<file path="src/rtl/approx_mult_engine.sv">
`default_nettype none
`timescale 1ns/1ps
// ============================================================================
// Module   : approx_mult_engine
// Brief    : Normalises operand pairs, keeps KEEP_W MSBs of each and writes {shift_sum, product}.
//            Optional rounding of kept bits: define APPROX_MULT_ROUND_EN.
// Revision : 1.0 - initial release
// ============================================================================
module approx_mult_engine #(
  parameter  int DATA_W  = 16,
  parameter  int KEEP_W  = 8,
  parameter  int N_PAIRS = 8,
  localparam int IN_AW   = $clog2(2*N_PAIRS),
  localparam int OUT_AW  = $clog2(N_PAIRS),
  localparam int SHW     = $clog2(2*DATA_W+1),
  localparam int RES_W   = SHW + 2*KEEP_W
) (
  input  logic              clk,
  input  logic              rst,
  input  logic              start,
  output logic              busy,
  output logic              done,
  output logic [IN_AW-1:0]  in_addr,
  input  logic [DATA_W-1:0] in_rdata,
  output logic              out_we,
  output logic [OUT_AW-1:0] out_addr,
  output logic [RES_W-1:0]  out_wdata
);

  typedef enum logic [2:0] {
    S_IDLE   = 3'd0,
    S_LOAD_A = 3'd1,
    S_NORM_A = 3'd2,
    S_LOAD_B = 3'd3,
    S_NORM_B = 3'd4,
    S_WRITE  = 3'd5,
    S_DONE   = 3'd6
  } state_t;

  localparam int                c_PW        = 2*KEEP_W;
  localparam logic [SHW-1:0]    c_SH_MAX    = SHW'(DATA_W);
  localparam logic [OUT_AW-1:0] c_LAST_PAIR = OUT_AW'(N_PAIRS-1);

  state_t              r_state;
  state_t              w_state_nxt;
  logic [OUT_AW-1:0]   r_pair;
  logic [IN_AW-1:0]    r_in_addr;
  logic [DATA_W-1:0]   r_sreg;
  logic [SHW-1:0]      r_sh_a;
  logic [SHW-1:0]      r_sh_b;
  logic [KEEP_W-1:0]   r_keep_a;
  logic [KEEP_W-1:0]   r_keep_b;

  logic [SHW-1:0]      w_sh_cur;
  logic                w_norm_exit;
  logic [KEEP_W-1:0]   w_keep_trunc;
  logic [KEEP_W-1:0]   w_keep;
  logic [OUT_AW-1:0]   w_pair_inc;
  logic [c_PW-1:0]     w_prod;
  logic [SHW-1:0]      w_sh_sum;

  // A zero operand never reaches a set MSB, so the count limit ends normalisation.
  assign w_sh_cur     = (r_state == S_NORM_B) ? r_sh_b : r_sh_a;
  assign w_norm_exit  = r_sreg[DATA_W-1] || (w_sh_cur == c_SH_MAX);
  assign w_keep_trunc = r_sreg[DATA_W-1 -: KEEP_W];
  assign w_pair_inc   = r_pair + OUT_AW'(1);
  assign w_prod       = c_PW'(r_keep_a) * c_PW'(r_keep_b);
  assign w_sh_sum     = r_sh_a + r_sh_b;
  assign in_addr      = r_in_addr;

`ifdef APPROX_MULT_ROUND_EN
  generate
    if (KEEP_W < DATA_W) begin : g_round
      logic [KEEP_W:0] w_rsum;
      assign w_rsum = {1'b0, w_keep_trunc} + (KEEP_W+1)'(r_sreg[DATA_W-1-KEEP_W]);
      assign w_keep = w_rsum[KEEP_W] ? {KEEP_W{1'b1}} : w_rsum[KEEP_W-1:0];
    end else begin : g_no_round
      assign w_keep = w_keep_trunc;
    end
  endgenerate
`else
  assign w_keep = w_keep_trunc;
`endif

  always_ff @(posedge clk) begin
    if (rst) begin
      r_state <= S_IDLE;
    end else begin
      r_state <= w_state_nxt;
    end
  end

  always_comb begin
    w_state_nxt = r_state;
    busy        = 1'b0;
    done        = 1'b0;
    out_we      = 1'b0;
    out_addr    = '0;
    out_wdata   = '0;
    case (r_state)
      S_IDLE:   if (start) w_state_nxt = S_LOAD_A;
      S_LOAD_A: begin busy = 1'b1; w_state_nxt = S_NORM_A; end
      S_NORM_A: begin busy = 1'b1; if (w_norm_exit) w_state_nxt = S_LOAD_B; end
      S_LOAD_B: begin busy = 1'b1; w_state_nxt = S_NORM_B; end
      S_NORM_B: begin busy = 1'b1; if (w_norm_exit) w_state_nxt = S_WRITE; end
      S_WRITE: begin
        busy        = 1'b1;
        out_we      = 1'b1;
        out_addr    = r_pair;
        out_wdata   = {w_sh_sum, w_prod};
        w_state_nxt = (r_pair == c_LAST_PAIR) ? S_DONE : S_LOAD_A;
      end
      S_DONE:   begin done = 1'b1; w_state_nxt = S_IDLE; end
      default:  w_state_nxt = S_IDLE;
    endcase
  end

  // The read address is set on the transition into each LOAD state and held afterwards.
  always_ff @(posedge clk) begin
    if (rst) begin
      r_pair    <= '0;
      r_in_addr <= '0;
      r_sreg    <= '0;
      r_sh_a    <= '0;
      r_sh_b    <= '0;
      r_keep_a  <= '0;
      r_keep_b  <= '0;
    end else begin
      case (r_state)
        S_IDLE: begin
          if (start) begin
            r_pair    <= '0;
            r_in_addr <= '0;
          end
        end
        S_LOAD_A: begin
          r_sreg <= in_rdata;
          r_sh_a <= '0;
        end
        S_NORM_A: begin
          if (w_norm_exit) begin
            r_keep_a  <= w_keep;
            r_in_addr <= IN_AW'({r_pair, 1'b1});
          end else begin
            r_sreg <= r_sreg << 1;
            r_sh_a <= r_sh_a + SHW'(1);
          end
        end
        S_LOAD_B: begin
          r_sreg <= in_rdata;
          r_sh_b <= '0;
        end
        S_NORM_B: begin
          if (w_norm_exit) begin
            r_keep_b <= w_keep;
          end else begin
            r_sreg <= r_sreg << 1;
            r_sh_b <= r_sh_b + SHW'(1);
          end
        end
        S_WRITE: begin
          if (r_pair != c_LAST_PAIR) begin
            r_pair    <= w_pair_inc;
            r_in_addr <= IN_AW'({w_pair_inc, 1'b0});
          end
        end
        default: ;
      endcase
    end
  end

endmodule
`default_nettype wire

</file>
<file path="config.mk">
export PLATFORM = ihp-sg13g2
export DESIGN_NAME = approx_mult_engine
export DESIGN_NICKNAME = d
export VERILOG_FILES = /design/src/rtl/approx_mult_engine.sv
export SDC_FILE = /design/constraint.sdc
export NUM_CORES = 1
export LEC_CHECK = 0
export BUFFER_PORTS_ARGS = -buffer_cell sg13g2_buf_4
export CORE_ASPECT_RATIO = 0.8
export CORE_MARGIN = 20
export CORE_UTILIZATION = 55
export CTS_CLUSTER_DIAMETER = 80
export CTS_CLUSTER_SIZE = 6
export DETAILED_ROUTE_END_ITERATION = 7
export PLACE_DENSITY = 0.78
export SYNTH_ARGS = -nofsm -noshare
export SYNTH_HDL_FRONTEND = slang
export SYNTH_SLANG_ARGS = --single-unit
export TNS_END_PERCENT = 5
</file>
<file path="constraint.sdc">
create_clock -name clk -period 3.46 [get_ports clk]
set_clock_uncertainty 0.1 [all_clocks]
set_input_delay 0.692 -clock clk [delete_from_list [all_inputs] [get_ports clk]]
set_output_delay 0.692 -clock clk [all_outputs]
set_load 0.03 [all_outputs]
</file>
---- Word-level counts from Yosys, hierarchy flattened ----
Index checks and enable logic that the tools add are counted.
word-level totals
  output and inout bits ................... 32
  bits in registers ....................... 54
  bits of input ports ..................... 19
cells by class
  reduce and logical (&&, ||, !) cells .... 18
  equality and inequality tests ........... 16
  add/sub/neg operators ................... 4
  multiplexer cells ....................... 24
  $mul .................................... 1
operator list
  kind                                           count
  one-hot mux 16 bit (2 select lines)            1
  one-hot mux 6 bit (2 select lines)             2
  two-way mux 22 bit                             1
  two-way mux 3 bit                              7
  two-way mux 6 bit                              3
  one-hot mux 3 bit (6 select lines)             1
  multiplier 8 x 8 -> 16 bit                     1
  two-way mux 16 bit                             1
  != test 2 bit, second input constant           7
  adder 6 x 1 -> 6 bit, second input constant    2
  == test 3 bit, second input constant           4
  two-way mux 4 bit                              3
  one-hot mux 4 bit (3 select lines)             1
  AND reduction 2 bit                            5
  nonzero test 2 bit                             4
  adder 6 bit                                    1
  == test 3 x 2 -> 1 bit, second input constant  2
  == test 6 x 5 -> 1 bit, second input constant  1
  one-hot mux 3 bit (2 select lines)             1
  AND reduction 3 bit                            2
  OR reduction 5 bit                             1
  AND reduction 4 bit                            1
  OR reduction 2 bit                             2
  adder 3 x 1 -> 3 bit, second input constant    1
  other kinds (6)                                8

---- Depth between registers and ports, before layout ----
Gate-level depths: netlist of the first run.
  word-level depth ........................ 6
  mapped depth ............................ 18
  depth with buffers taken out ............ 14

---- Least setup slack after synthesis of the first run ----
OpenSTA, ideal clock, no wires.
  path kind ............................... register to output
  from .................................... register r_keep_b[3]
  to ...................................... output out_wdata[13]
  arrival ................................. 2250 ps
  required time ........................... 2668 ps
  slack ................................... 418 ps
  path buffers ............................ 2
  cell stages (with the launch flop) ...... 17
  cells stage by stage .................... dfrbpq_1 -> buf_8 -> nand2_2 -> xnor2_1 -> xnor2_1 -> xor2_1 -> xnor2_1 -> xor2_1 -> a22oi_1 -> o21ai_1 -> or2_1 -> buf_8 -> a221oi_1 -> or4_1 -> a21oi_1 -> xnor2_1 -> nor2_1
between the ends
  cells in the longest elaborated chain, start to end .. 2
RTL lines
  item                        RTL line  text
  from (decl)                 52        logic [KEEP_W-1:0] r_keep_b;
  from (signal assigned)      155       r_keep_b <= w_keep;
  multiplier 8 x 8 -> 16 bit  67        assign w_prod = c_PW'(r_keep_a) * c_PW'(r_keep_b);
  two-way mux 22 bit          100       case (r_state)
  to (decl)                   27        output logic [RES_W-1:0] out_wdata
No other way between the ends.

---- Final worst setup path of the first run ----
Same ends and word-level chain as after synthesis.

==> results.md, run 1 <==
* Post-synthesis simple-gate area fraction at 33.3%
* Post-DR wirelength/cell at 21.6 um
* Status: completed
* WL Metal2 at 11,900 um
* Pwr/cell area at 113 nW/um^2
* Fin worst setup slack at 0.0832 ns
* Post-Syn Area at 10,300 um^2
* DRT Pass-1 Iters at 4
* Synth area leader: dfrbpq_1
* Number of diodes at 0
* Clock insertion delay at the later pin of the skew report at 0.18 ns
* Synth warnings at 1
* Antenna-violating nets left at 0
* Antenna violations before repair at 0
* Slew Limit Fails at 0
* Worst EP arrival at 2.58 ns
* Synth cell types at 32
* Area Overhead vs Synth at 18.1%
* Final Hold Viols at 0
* IO buf count at 50
* Clock sinks at 54
* WP data required at 2.67 ns
* Clock Pin Slew Worst Setup and Hold Paths at 0.03 ns
* VDD IR max at 1.79 mV
* Main area contributors after synthesis: dfrbpq_1 (26%), xnor2_1 (11%), nand2_1 (9.3%)
* # rows at 31
* Largest family of logic cells by synthesized area: simple AND/OR/NAND/NOR gates
* Unrepaired setup endpoints after global routing: true
* Final wirelength at 22,100 um
* Total GRT Usage at 9.02%
* DR vias at 6,214
* Final weighted congestion in routability-driven placement at 0.493
* Sequential share of the synthesized area at 25.6%
* Final worst-path cycle share at 97.6%
* Leakage power at 413 nW
* CTS tree: built
* Dpl hpwl at 16,800 um
* Mux contribution to synthesized area at 1.40%
* Synthesis-stage register bit count at 54
* Die height at 163 um
* CP Capture Type: output pin
* GRT overflow at 0
* Clock Path Buffers at 2
* CP Max Fanout at 7
* Inserted Clock Buffers at 9
* Least-Margin Pin Slew at 0.387 ns
* Initial Utilization at 57.8%
* Cell total after placement at 956
* DR DRC count at 0
* Initial DRC Count at 433
* Max Clock Freq at 0.296 GHz
* Hold Path Class: flip-flop to flip-flop
* Synth top cells by count: nand2_1 (133), nor2_1 (101), a21oi_1 (77), xnor2_1 (75), o21ai_1 (67)
* Final cell count without fillers at 1,023
* Metal4 WL at 1020 um
* Vias per Instance at 6.07
* CTS Root Cell: buf_8
* Slew margin rel. at 84.5%
* Top_reg_cell synth: dfrbpq_1
* Chip Width at 193 um
* WL Metal3 at 9180 um
* Hold slack at 0.208 ns
* Setup CP Type: flip-flop to output pin
* Mapped Cells at 861
* Final number of setup-violating endpoints at 0
* Final core occ at 68.3%
* Vias in the first global route at 5,743
* Setup crit start kind: flip-flop
* Die Area at 31,400 um^2
* Reg2Reg Setup Slack at 1.09 ns
* Tapcells at 0
* Share of cells above drive strength 1 at 12.3%
* Largest net degree at the start of global routing at 9
* Post-synthesis compound-gate area fraction at 19.1%
* CORE AREA at 17,900 um^2
* Synth top area share at 25.6%
* First-pass GRT wire length at 34,300 um
* Xor-xnor portion of the synthesized cell area at 13.1%
* Minimum clock period at 3.38 ns
* Dpl ws at 0.101 ns
* Htree depth at 3
* MaxCap Viol Count at 0
* Syn avg cell area at 12.0 um^2
* Top-count cell post-synth: nand2_1
* Pins over their fanout limit at 0
* I/O pins at 51
* Final #Nets at 1,042
cells in the final DEF (no fill, tap or decap), types with 2 or more instances in the layout:
cell type | Yosys | layout
nor3_1 | 26 | 26
buf_2 | 14 | 14
nor4_1 | 4 | 3
nor2b_1 | 9 | 7
nor2_2 | 0 | 4
or4_1 | 2 | 2
mux2_1 | 8 | 8
inv_2 | 0 | 2
nor2_1 | 101 | 97
nand2b_1 | 27 | 27
dfrbpq_1 | 54 | 44
tiehi | 1 | 54
buf_1 | 53 | 94
and2_1 | 19 | 18
a21oi_1 | 77 | 72
a21oi_2 | 3 | 8
xor2_1 | 18 | 18
or2_1 | 15 | 14
buf_8 | 5 | 13
and4_1 | 3 | 3
nand3_1 | 26 | 26
xnor2_1 | 75 | 75
nand3b_1 | 14 | 14
inv_1 | 26 | 26
nand2_2 | 2 | 11
nand2_1 | 133 | 124
dfrbpq_2 | 0 | 10
a21o_1 | 16 | 16
buf_4 | 0 | 57
nand4_1 | 11 | 11
a22oi_1 | 28 | 28
and3_1 | 6 | 6
o21ai_1 | 67 | 67
a221oi_1 | 7 | 7
nor2b_2 | 0 | 2
or3_1 | 10 | 10
cells by family (layout without fill, tap and decap cells):
family,count (synthesis),in the layout
AND/OR/NAND/NOR,408,408
other,1,54
multiplexers,8,8
AO/OA/AOI/OAI,199,199
flip-flops,54,54
XOR/XNOR,93,93
buffers and inverters,98,207
final cells by class:
cell class / instances / area (um^2)
Tie cell: 54 / 392
Timing Repair Buffer: 170 / 1780
Inverter: 26 / 145
Fill cell: 954 / 5680
Sequential cell: 54 / 2660
Clock inverter: 2 / 10.9
Clock buffer: 9 / 212
Multi-Input combinational cell: 708 / 7010
critical path: stages (launching register included):
cell and delay, ns:
dfrbpq_2 0.23, buf_8 0.10, a22oi_1 0.06, o21ai_1 0.16, buf_1 0.11, buf_1 0.07, buf_1 0.06, buf_1 0.07
buf_1 0.07, o21ai_1 0.08, inv_2 0.05, xnor2_1 0.10, xnor2_1 0.18, and2_2 0.18, a21oi_2 0.08, buf_1 0.10
a221oi_1 0.17, or4_1 0.17, a21oi_1 0.09, xnor2_1 0.10, nor2_1 0.06, buf_4 0.12
registers in the layout, indices dropped and copies added (netlist names):
name      count
r_sh_b        6
r_sreg       16
r_state       3
r_pair        3
r_sh_a        6
r_keep_a      8
r_keep_b      8
in_addr       4
metal layers:
layer,share of wire (%),GRT usage [%]
Metal2,54,23.0
Metal3,42,14.0
Metal4,4.6,0.0856
Metal5,0,0
final timing paths:
path / startpoint / end / depth (start not counted)
max: r_keep_b[3] / out_wdata[13] / 21
min: r_sreg[2] / r_sreg[2] / 2
max reg2reg: r_state[2] / r_sh_a[5] / 14
min reg2reg: r_sreg[2] / r_sreg[2] / 2
metrics by stage:
step,TNS (ns),instance area (um^2),power [mW]
5_1_grt,-0.720,12200,1.43
2_1_floorplan,0,10700,0.996
4_1_cts,0,11600,1.39
6_report,0,12200,1.38
3_3_place_gp,0,11300,1.04
3_5_place_dp,0,11300,1.04
repair_timing:
action | in CTS | in global routing
setup buffers | 7 | 49
pin swaps | 7 | 52
hold buffers | 0 | 0
resized for setup | 7 | 63
setup endpoints to repair | 5 | 6
report_power, final:
part | internal (mW) | switching (mW) | total (mW)
combinational | 0.0496 | 0.0877 | 0.138
clock | 0.193 | 0.152 | 0.345
sequential | 0.885 | 0.0166 | 0.902
(Power assumes the default switching activity.)
==> run 2, diff against run 1 <==
--- a/config.mk
+++ b/config.mk
@@ -6,14 +6,15 @@
 export NUM_CORES = 1
 export LEC_CHECK = 0
 export BUFFER_PORTS_ARGS = -buffer_cell sg13g2_buf_4
+export CELL_PAD_IN_SITES_DETAIL_PLACEMENT = 0
+export CELL_PAD_IN_SITES_GLOBAL_PLACEMENT = 1
 export CORE_ASPECT_RATIO = 0.8
 export CORE_MARGIN = 20
-export CORE_UTILIZATION = 55
+export CORE_UTILIZATION = 39
 export CTS_CLUSTER_DIAMETER = 80
 export CTS_CLUSTER_SIZE = 6
 export DETAILED_ROUTE_END_ITERATION = 7
-export PLACE_DENSITY = 0.78
+export PLACE_DENSITY = 0.74
 export SYNTH_ARGS = -nofsm -noshare
 export SYNTH_HDL_FRONTEND = slang
 export SYNTH_SLANG_ARGS = --single-unit
-export TNS_END_PERCENT = 5
==> results.md, run 2 (synthesis results as in run 1) <==
* Top reg by flops: r_sreg
* Slowest stage cell, crit path: or4_1
* NetSw at 256 uW (-0.20%)
* Final Cell Area at 12,300 um^2 (+1.0%)
* Placed Area at 11,300 um^2 (+0.21%)
* Setup CP Type: flip-flop to output pin
* Inserted Clock Buffers at 9 (unchanged)
* Clock Power Share at 25.1% (+0.2 points)
* Cell internal pwr at 1.13 mW (about the same)
* Dpl ws at 0.111 ns (+0.0100 ns)
* VDD IR max at 6.36 mV (+260%)
* Pwr/cell area at 112 nW/um^2 (-0.99%)
* WL Metal2 at 11,200 um (-5.5%)
* CORE AREA at 25,400 um^2 (+42%)
* Slew margin rel. at 84.3% (-0.29 points)
* Die height at 186 um (+14%)
* Final cell count without fillers at 1,033 (+0.98%)
* DR DRC count at 0 (unchanged)
* Setup crit start kind: flip-flop
* Fin worst setup slack at 0.159 ns (+0.0758 ns)
* Clock Path Buffers at 2 (unchanged)
* Initial DRC Count at 234 (-46%)
* I/O pins at 51 (unchanged)
* Part of the power in registers at 65.1% (about the same)
* Clock sinks at 54 (unchanged)
* Unrepaired setup endpoints after global routing: true
* Die Area at 41,200 um^2 (+31%)
* Worst EP arrival at 2.51 ns (-0.07 ns)
* CP Max Fanout at 7 (unchanged)
* Vias per Instance at 5.65 (-7.0%)
* Commonest non-fill, non-tap cell in the layout: nand2_1
* Leakage power at 854 nW (+110%)
* # rows at 37 (+19%)
* CP Capture Type: output pin
* Multi-input logic area at 7020 um^2 (+0.10%)
* Slew Limit Fails at 0 (unchanged)
* Most frequent cell on the critical path: a21o_1
* Tapcells at 0 (unchanged)
* Final wirelength at 21,500 um (-2.5%)
* DRT Pass-1 Iters at 4 (unchanged)
* Clock insertion delay at the later pin of the skew report at 0.18 ns (about the same)
* Max Clock Freq at 0.303 GHz (+2.3%)
* CP Cell Sequence: buf_4 > a21o_1 > a21o_1 > and4_1 > xnor2_1 > a21o_1 > and2_1 > nor3_1 > nor2_1 > nor4_2 > or3_1 > or4_1 > buf_1 > xnor2_1 > nor2_2 > buf_8
* Slowest stage delay, CP at 0.24 ns (about the same)
* WP data required at 2.67 ns (about the same)
* Final #Nets at 1,052 (+0.96%)
* Sw Ratio at 18.5% (-0.037 points)
* Antenna-violating nets left at 0 (unchanged)
* Clock Pin Slew Worst Setup and Hold Paths at 0.03 ns (about the same)
* Hold slack at 0.196 ns (-0.0125 ns)
* Reg2Reg Setup Slack at 1.07 ns (-0.02 ns)
* Dpl hpwl at 16,800 um (+0.26%)
* FILL cells at 1,652 (+73%)
* Pins over their fanout limit at 0 (unchanged)
* Final number of setup-violating endpoints at 0 (unchanged)
* MaxCap Viol Count at 0 (unchanged)
* Cell total after placement at 961 (+0.52%)
* Antenna violations before repair at 0 (unchanged)
* Vias in the first global route at 5,709 (-0.59%)
* GRT overflow at 0 (unchanged)
* Htree depth at 3 (unchanged)
* Number of flip-flops in the largest register at 16 (unchanged)
* Status: completed
* Largest net degree at the start of global routing at 9 (unchanged)
* Chip Width at 222 um (+15%)
* IO buf count at 50 (unchanged)
* CTS tree: built
* Final worst-path cycle share at 95.4% (-2.2 points)
* Most frequent cells in the layout: nand2_1 (125), buf_1 (103), nor2_1 (97)
* Setup TNS at 0 ns (unchanged)
* Post-DR wirelength/cell at 20.8 um (-3.4%)
* Metal4 WL at 147 um (-86%)
* DR vias at 5,835 (-6.1%)
* Hold Path Class: flip-flop to flip-flop
* CTS Root Cell: buf_8
* Area Overhead vs Synth at 19.3%
* Share of cells above drive strength 1 at 12.5% (+0.17 points)
* Least-Margin Pin Slew at 0.395 ns (+0.00723 ns)
* Minimum clock period at 3.30 ns (-0.0758 ns)
* Storage cell area at 2670 um^2 (+0.27%)
* Initial Utilization at 40.7% (-17 points)
* Number of diodes at 0 (unchanged)
* First-pass GRT wire length at 34,000 um (-1.0%)
* Total GRT Usage at 6.87% (-2.1 points)
* Largest regs: r_sreg x16, r_keep_a x8, r_keep_b x8
* Final Hold Viols at 0 (unchanged)
* Hold buffers post-CTS at 0 (unchanged)
* Final weighted congestion in routability-driven placement at 0.476 (-3.4%)
* Combinational share of power at 9.8% (about the same)
* WL Metal3 at 10,100 um (+11%)
[run 2: metal layers]
metal   global-route usage [%]  up-vias  share of wire, %
Metal2                    15.6     2568                52
Metal5                       0        -             0.051
Metal1                       -     3220                 -
Metal4                  0.0108        2              0.68
Metal3                    12.2       45                47
[run 2: critical path, delay by kind of cell (launching register included)]
family	cells	cell delay (ns)
and+or+nand+nor	8	1.13
AOI/OAI and AO/OA	3	0.41
buffers and inverters	3	0.32
xor gates and xnor gates	2	0.24
DFF	1	0.22
[run 2: repair_timing]
action                                  4_1_cts  5_1_grt
setup buffers                                 8       53
cloned                                        0        0
pin swaps                                     9       55
endpoints found under the setup margin        5        6
resized for setup                             7       69
[run 2: power by group through the flow]
stage	Sequential [mW]	Clock [mW]	Combinational, mW
finish	0.902	0.347	0.136
global route	0.905	0.379	0.152
CTS	0.901	0.359	0.134
detailed placement	0.910	0	0.134
global placement	0.909	0	0.135
floorplan	0.901	0	0.0956
[run 2: path summary, 6_finish.rpt]
kind | from | endpoint | depth (start not counted)
worst max-delay path | r_keep_b[6] | out_wdata[12] | 16
worst min-delay path | r_sreg[5] | r_sreg[5] | 2
worst min register to register | r_sreg[5] | r_sreg[5] | 2
worst max register to register | r_state[2] | r_sh_a[5] | 14
[run 2: through the flow]
step	power, mW	utilization [%]
6_report	1.38	48.6
5_1_grt	1.44	48.6
4_1_cts	1.40	45.8
3_5_place_dp	1.04	44.6
3_3_place_gp	1.04	44.6
2_1_floorplan	0.996	-
[run 2: cell type report]
cell class | count | share of cell area (%)
multi-input combinational | 708 | 56.9
sequential | 54 | 21.7
timing repair buffer | 180 | 15.3
tie | 54 | 3.18
clock buffer | 9 | 1.72
inverter | 26 | 1.16
clock inverter | 2 | 0.0883
==> run 3, diff against run 2 <==
--- a/config.mk
+++ b/config.mk
@@ -14,6 +14,7 @@
 export CTS_CLUSTER_DIAMETER = 80
 export CTS_CLUSTER_SIZE = 6
 export DETAILED_ROUTE_END_ITERATION = 7
+export GPL_TIMING_DRIVEN = 0
 export PLACE_DENSITY = 0.74
 export SYNTH_ARGS = -nofsm -noshare
 export SYNTH_HDL_FRONTEND = slang
==> results.md, run 3 (synthesis results as in run 1) <==
* Fin worst setup slack at -0.0985 ns (-0.257 ns)
* Initial DRC Count at 283 (+21%)
* Initial Utilization at 40.7% (unchanged)
* Die Area at 41,200 um^2 (unchanged)
* Violated checks: negative setup slack
* Vias per Instance at 5.73 (+1.4%)
* CP Cell Sequence: buf_2 > buf_2 > and2_2 > nand3_1 > a221oi_1 > xor2_1 > buf_1 > a22oi_1 > o21ai_1 > buf_2 > or3_1 > buf_1 > a22oi_1 > a21oi_2 > buf_8 > a21oi_2 > nand2b_1 > mux2_1 > buf_8
* MaxCap Viol Count at 0 (unchanged)
* Cell internal pwr at 1.13 mW (+0.41%)
* Vias in the first global route at 6,308 (+10%)
* DRT Pass-1 Iters at 4 (unchanged)
* Max Clock Freq at 0.281 GHz (-7.2%)
* Setup CP Type: flip-flop to output pin
* Inserted Clock Buffers at 9 (unchanged)
* Final weighted congestion in routability-driven placement at 0.470 (-1.3%)
* I/O pins at 51 (unchanged)
* FILL cells at 1,581 (-4.3%)
* Most frequent cell on the critical path: buf_2
* Final Cell Area at 13,300 um^2 (+8.2%)
* Least-Margin Pin Slew at 0.323 ns (-0.0715 ns)
* Part of the power in registers at 64.2% (-0.9 points)
* Largest net degree at the start of global routing at 9 (unchanged)
* Minimum clock period at 3.56 ns (+0.257 ns)
* Storage cell area at 2650 um^2 (-0.61%)
* Htree depth at 3 (unchanged)
* Pwr/cell area at 105 nW/um^2 (-6.7%)
* WP data required at 2.67 ns (about the same)
* Setup crit start kind: flip-flop
* Clock Pin Slew Worst Setup and Hold Paths at 0.03 ns (about the same)
* DR vias at 6,384 (+9.4%)
* CP Capture Type: output pin
* WL Metal2 at 12,600 um (+12%)
* WL Metal3 at 12,300 um (+21%)
* CTS tree: built
* NetSw at 264 uW (+3.1%)
* Tapcells at 0 (unchanged)
* Number of diodes at 0 (unchanged)
* Slowest stage delay, CP at 0.22 ns (-0.02 ns)
* Dpl ws at -0.278 ns (-0.389 ns)
* Final wirelength at 25,500 um (+19%)
* GRT overflow at 0 (unchanged)
* Antenna-violating nets left at 0 (unchanged)
* Placed Area at 11,800 um^2 (+3.8%)
* Cell total after placement at 1,008 (+4.9%)
* Top reg by flops: r_sreg
* Multi-input logic area at 7090 um^2 (+1.0%)
* Pins over their fanout limit at 0 (unchanged)
* Most frequent cells in the layout: buf_1 (160), nand2_1 (117), nor2_1 (94)
* Worst EP arrival at 2.77 ns (+0.26 ns)
* Combinational share of power at 10.9% (+1.1 points)
* Final worst-path cycle share at 103% (+7.4 points)
* CORE AREA at 25,400 um^2 (unchanged)
* CP Max Fanout at 8 (+1)
* Hold Path Class: flip-flop to flip-flop
* Number of flip-flops in the largest register at 16 (unchanged)
* Sw Ratio at 18.9% (+0.40 points)
* Clock sinks at 54 (unchanged)
* Post-DR wirelength/cell at 22.9 um (+9.8%)
* Total GRT Usage at 8.25% (+1.4 points)
* Commonest non-fill, non-tap cell in the layout: buf_1
* Largest regs: r_sreg x16, r_keep_a x8, r_keep_b x8
* Hold slack at 0.198 ns (+0.00253 ns)
* Antenna violations before repair at 0 (unchanged)
* Metal4 WL at 657 um (+350%)
* Clock Path Buffers at 2 (unchanged)
* Clock Power Share at 24.8% (-0.3 points)
* Final cell count without fillers at 1,115 (+7.9%)
* VDD IR max at 1.85 mV (-71%)
* First-pass GRT wire length at 40,000 um (+18%)
* Status: finished, violations left
* Unrepaired setup endpoints after global routing: true
* Die height at 186 um (unchanged)
* Chip Width at 222 um (unchanged)
* Final #Nets at 1,134 (+7.8%)
* Slew Limit Fails at 0 (unchanged)
* Slew margin rel. at 87.1% (+2.9 points)
* Final number of setup-violating endpoints at 5 (+5)
* CTS Root Cell: buf_8
* Final Hold Viols at 0 (unchanged)
* # rows at 37 (unchanged)
* Share of cells above drive strength 1 at 14.6% (+2.1 points)
* DR DRC count at 0 (unchanged)
* Hold buffers post-CTS at 0 (unchanged)
* Dpl hpwl at 19,800 um (+18%)
* Clock insertion delay at the later pin of the skew report at 0.18 ns (about the same)
* Leakage power at 810 nW (-5.2%)
* IO buf count at 49 (-2.0%)
* Area Overhead vs Synth at 29.1%
* Slowest stage cell, crit path: a221oi_1
## run 3: changes by cell type in the layout (fill, tap and decap cells not counted), moves of 6 or more
cell / change
buf_2: +13
nand2_2: +8
buf_16: +6
nand2_1: -8
dfrbpq_2: -9
buf_8: +7
dfrbpq_1: +9
buf_1: +57
## run 3: per-layer routing
layer	track usage, %	part of all wire [%]
Metal5	0	0
Metal4	0.0541	2.6
Metal3	14.4	48
Metal2	19.0	49
## run 3: worst paths after layout
path                                   from       endpoint  slack, ns  cells past startpoint
worst max-delay path            r_keep_b[1]  out_wdata[14]       -0.1                     19
worst min-delay path              r_sreg[5]      r_sreg[5]       0.20                      2
worst max register to register   r_state[2]      r_sh_a[5]       0.86                     18
worst min register to register    r_sreg[5]      r_sreg[5]       0.20                      2
## run 3: metrics by stage
step | utilization, % | power [mW] | setup TNS (ns)
CTS | 50.6 | 1.41 | -0.00473
global route | 52.6 | 1.45 | -1.84
finish | 52.6 | 1.40 | -0.329
floorplan | - | 0.996 | 0
global placement | 45.1 | 1.05 | 0
detailed placement | 46.3 | 1.06 | -1.24
## run 3: what timing repair did
item	4_1_cts	5_1_grt
setup buffers	80	39
pin swaps	48	65
resized for setup	69	54
endpoints found under the setup margin	8	11
## run 3: worst max-delay path, delay by kind of cell (launching register included)
family,cells,cell delay [ns]
simple gates,4,0.62
buf+inv,7,0.72
flops,1,0.18
mux,1,0.18
xor+xnor,1,0.14
compound gates,6,0.76
## run 3: final cells by class
class / count / share of cell area (%)
clock buffers: 9 / 1.59
multi-input cells: 708 / 53.1
plain buffers: 63 / 5.13
clock inverters: 2 / 0.0816
flip-flops and latches: 54 / 19.9
repair buffers: 199 / 16.2
tie cells: 54 / 2.94
inverters: 26 / 1.07
## run 3: power by group through the flow
| stage | combinational [mW] | clock, mW | sequential (mW) |
|---|---|---|---|
| after floorplan | 0.0956 | 0 | 0.901 |
| after global placement | 0.144 | 0 | 0.905 |
| after detailed placement | 0.151 | 0 | 0.906 |
| after CTS | 0.152 | 0.359 | 0.897 |
| after global routing | 0.172 | 0.379 | 0.899 |
| final | 0.153 | 0.347 | 0.897 |
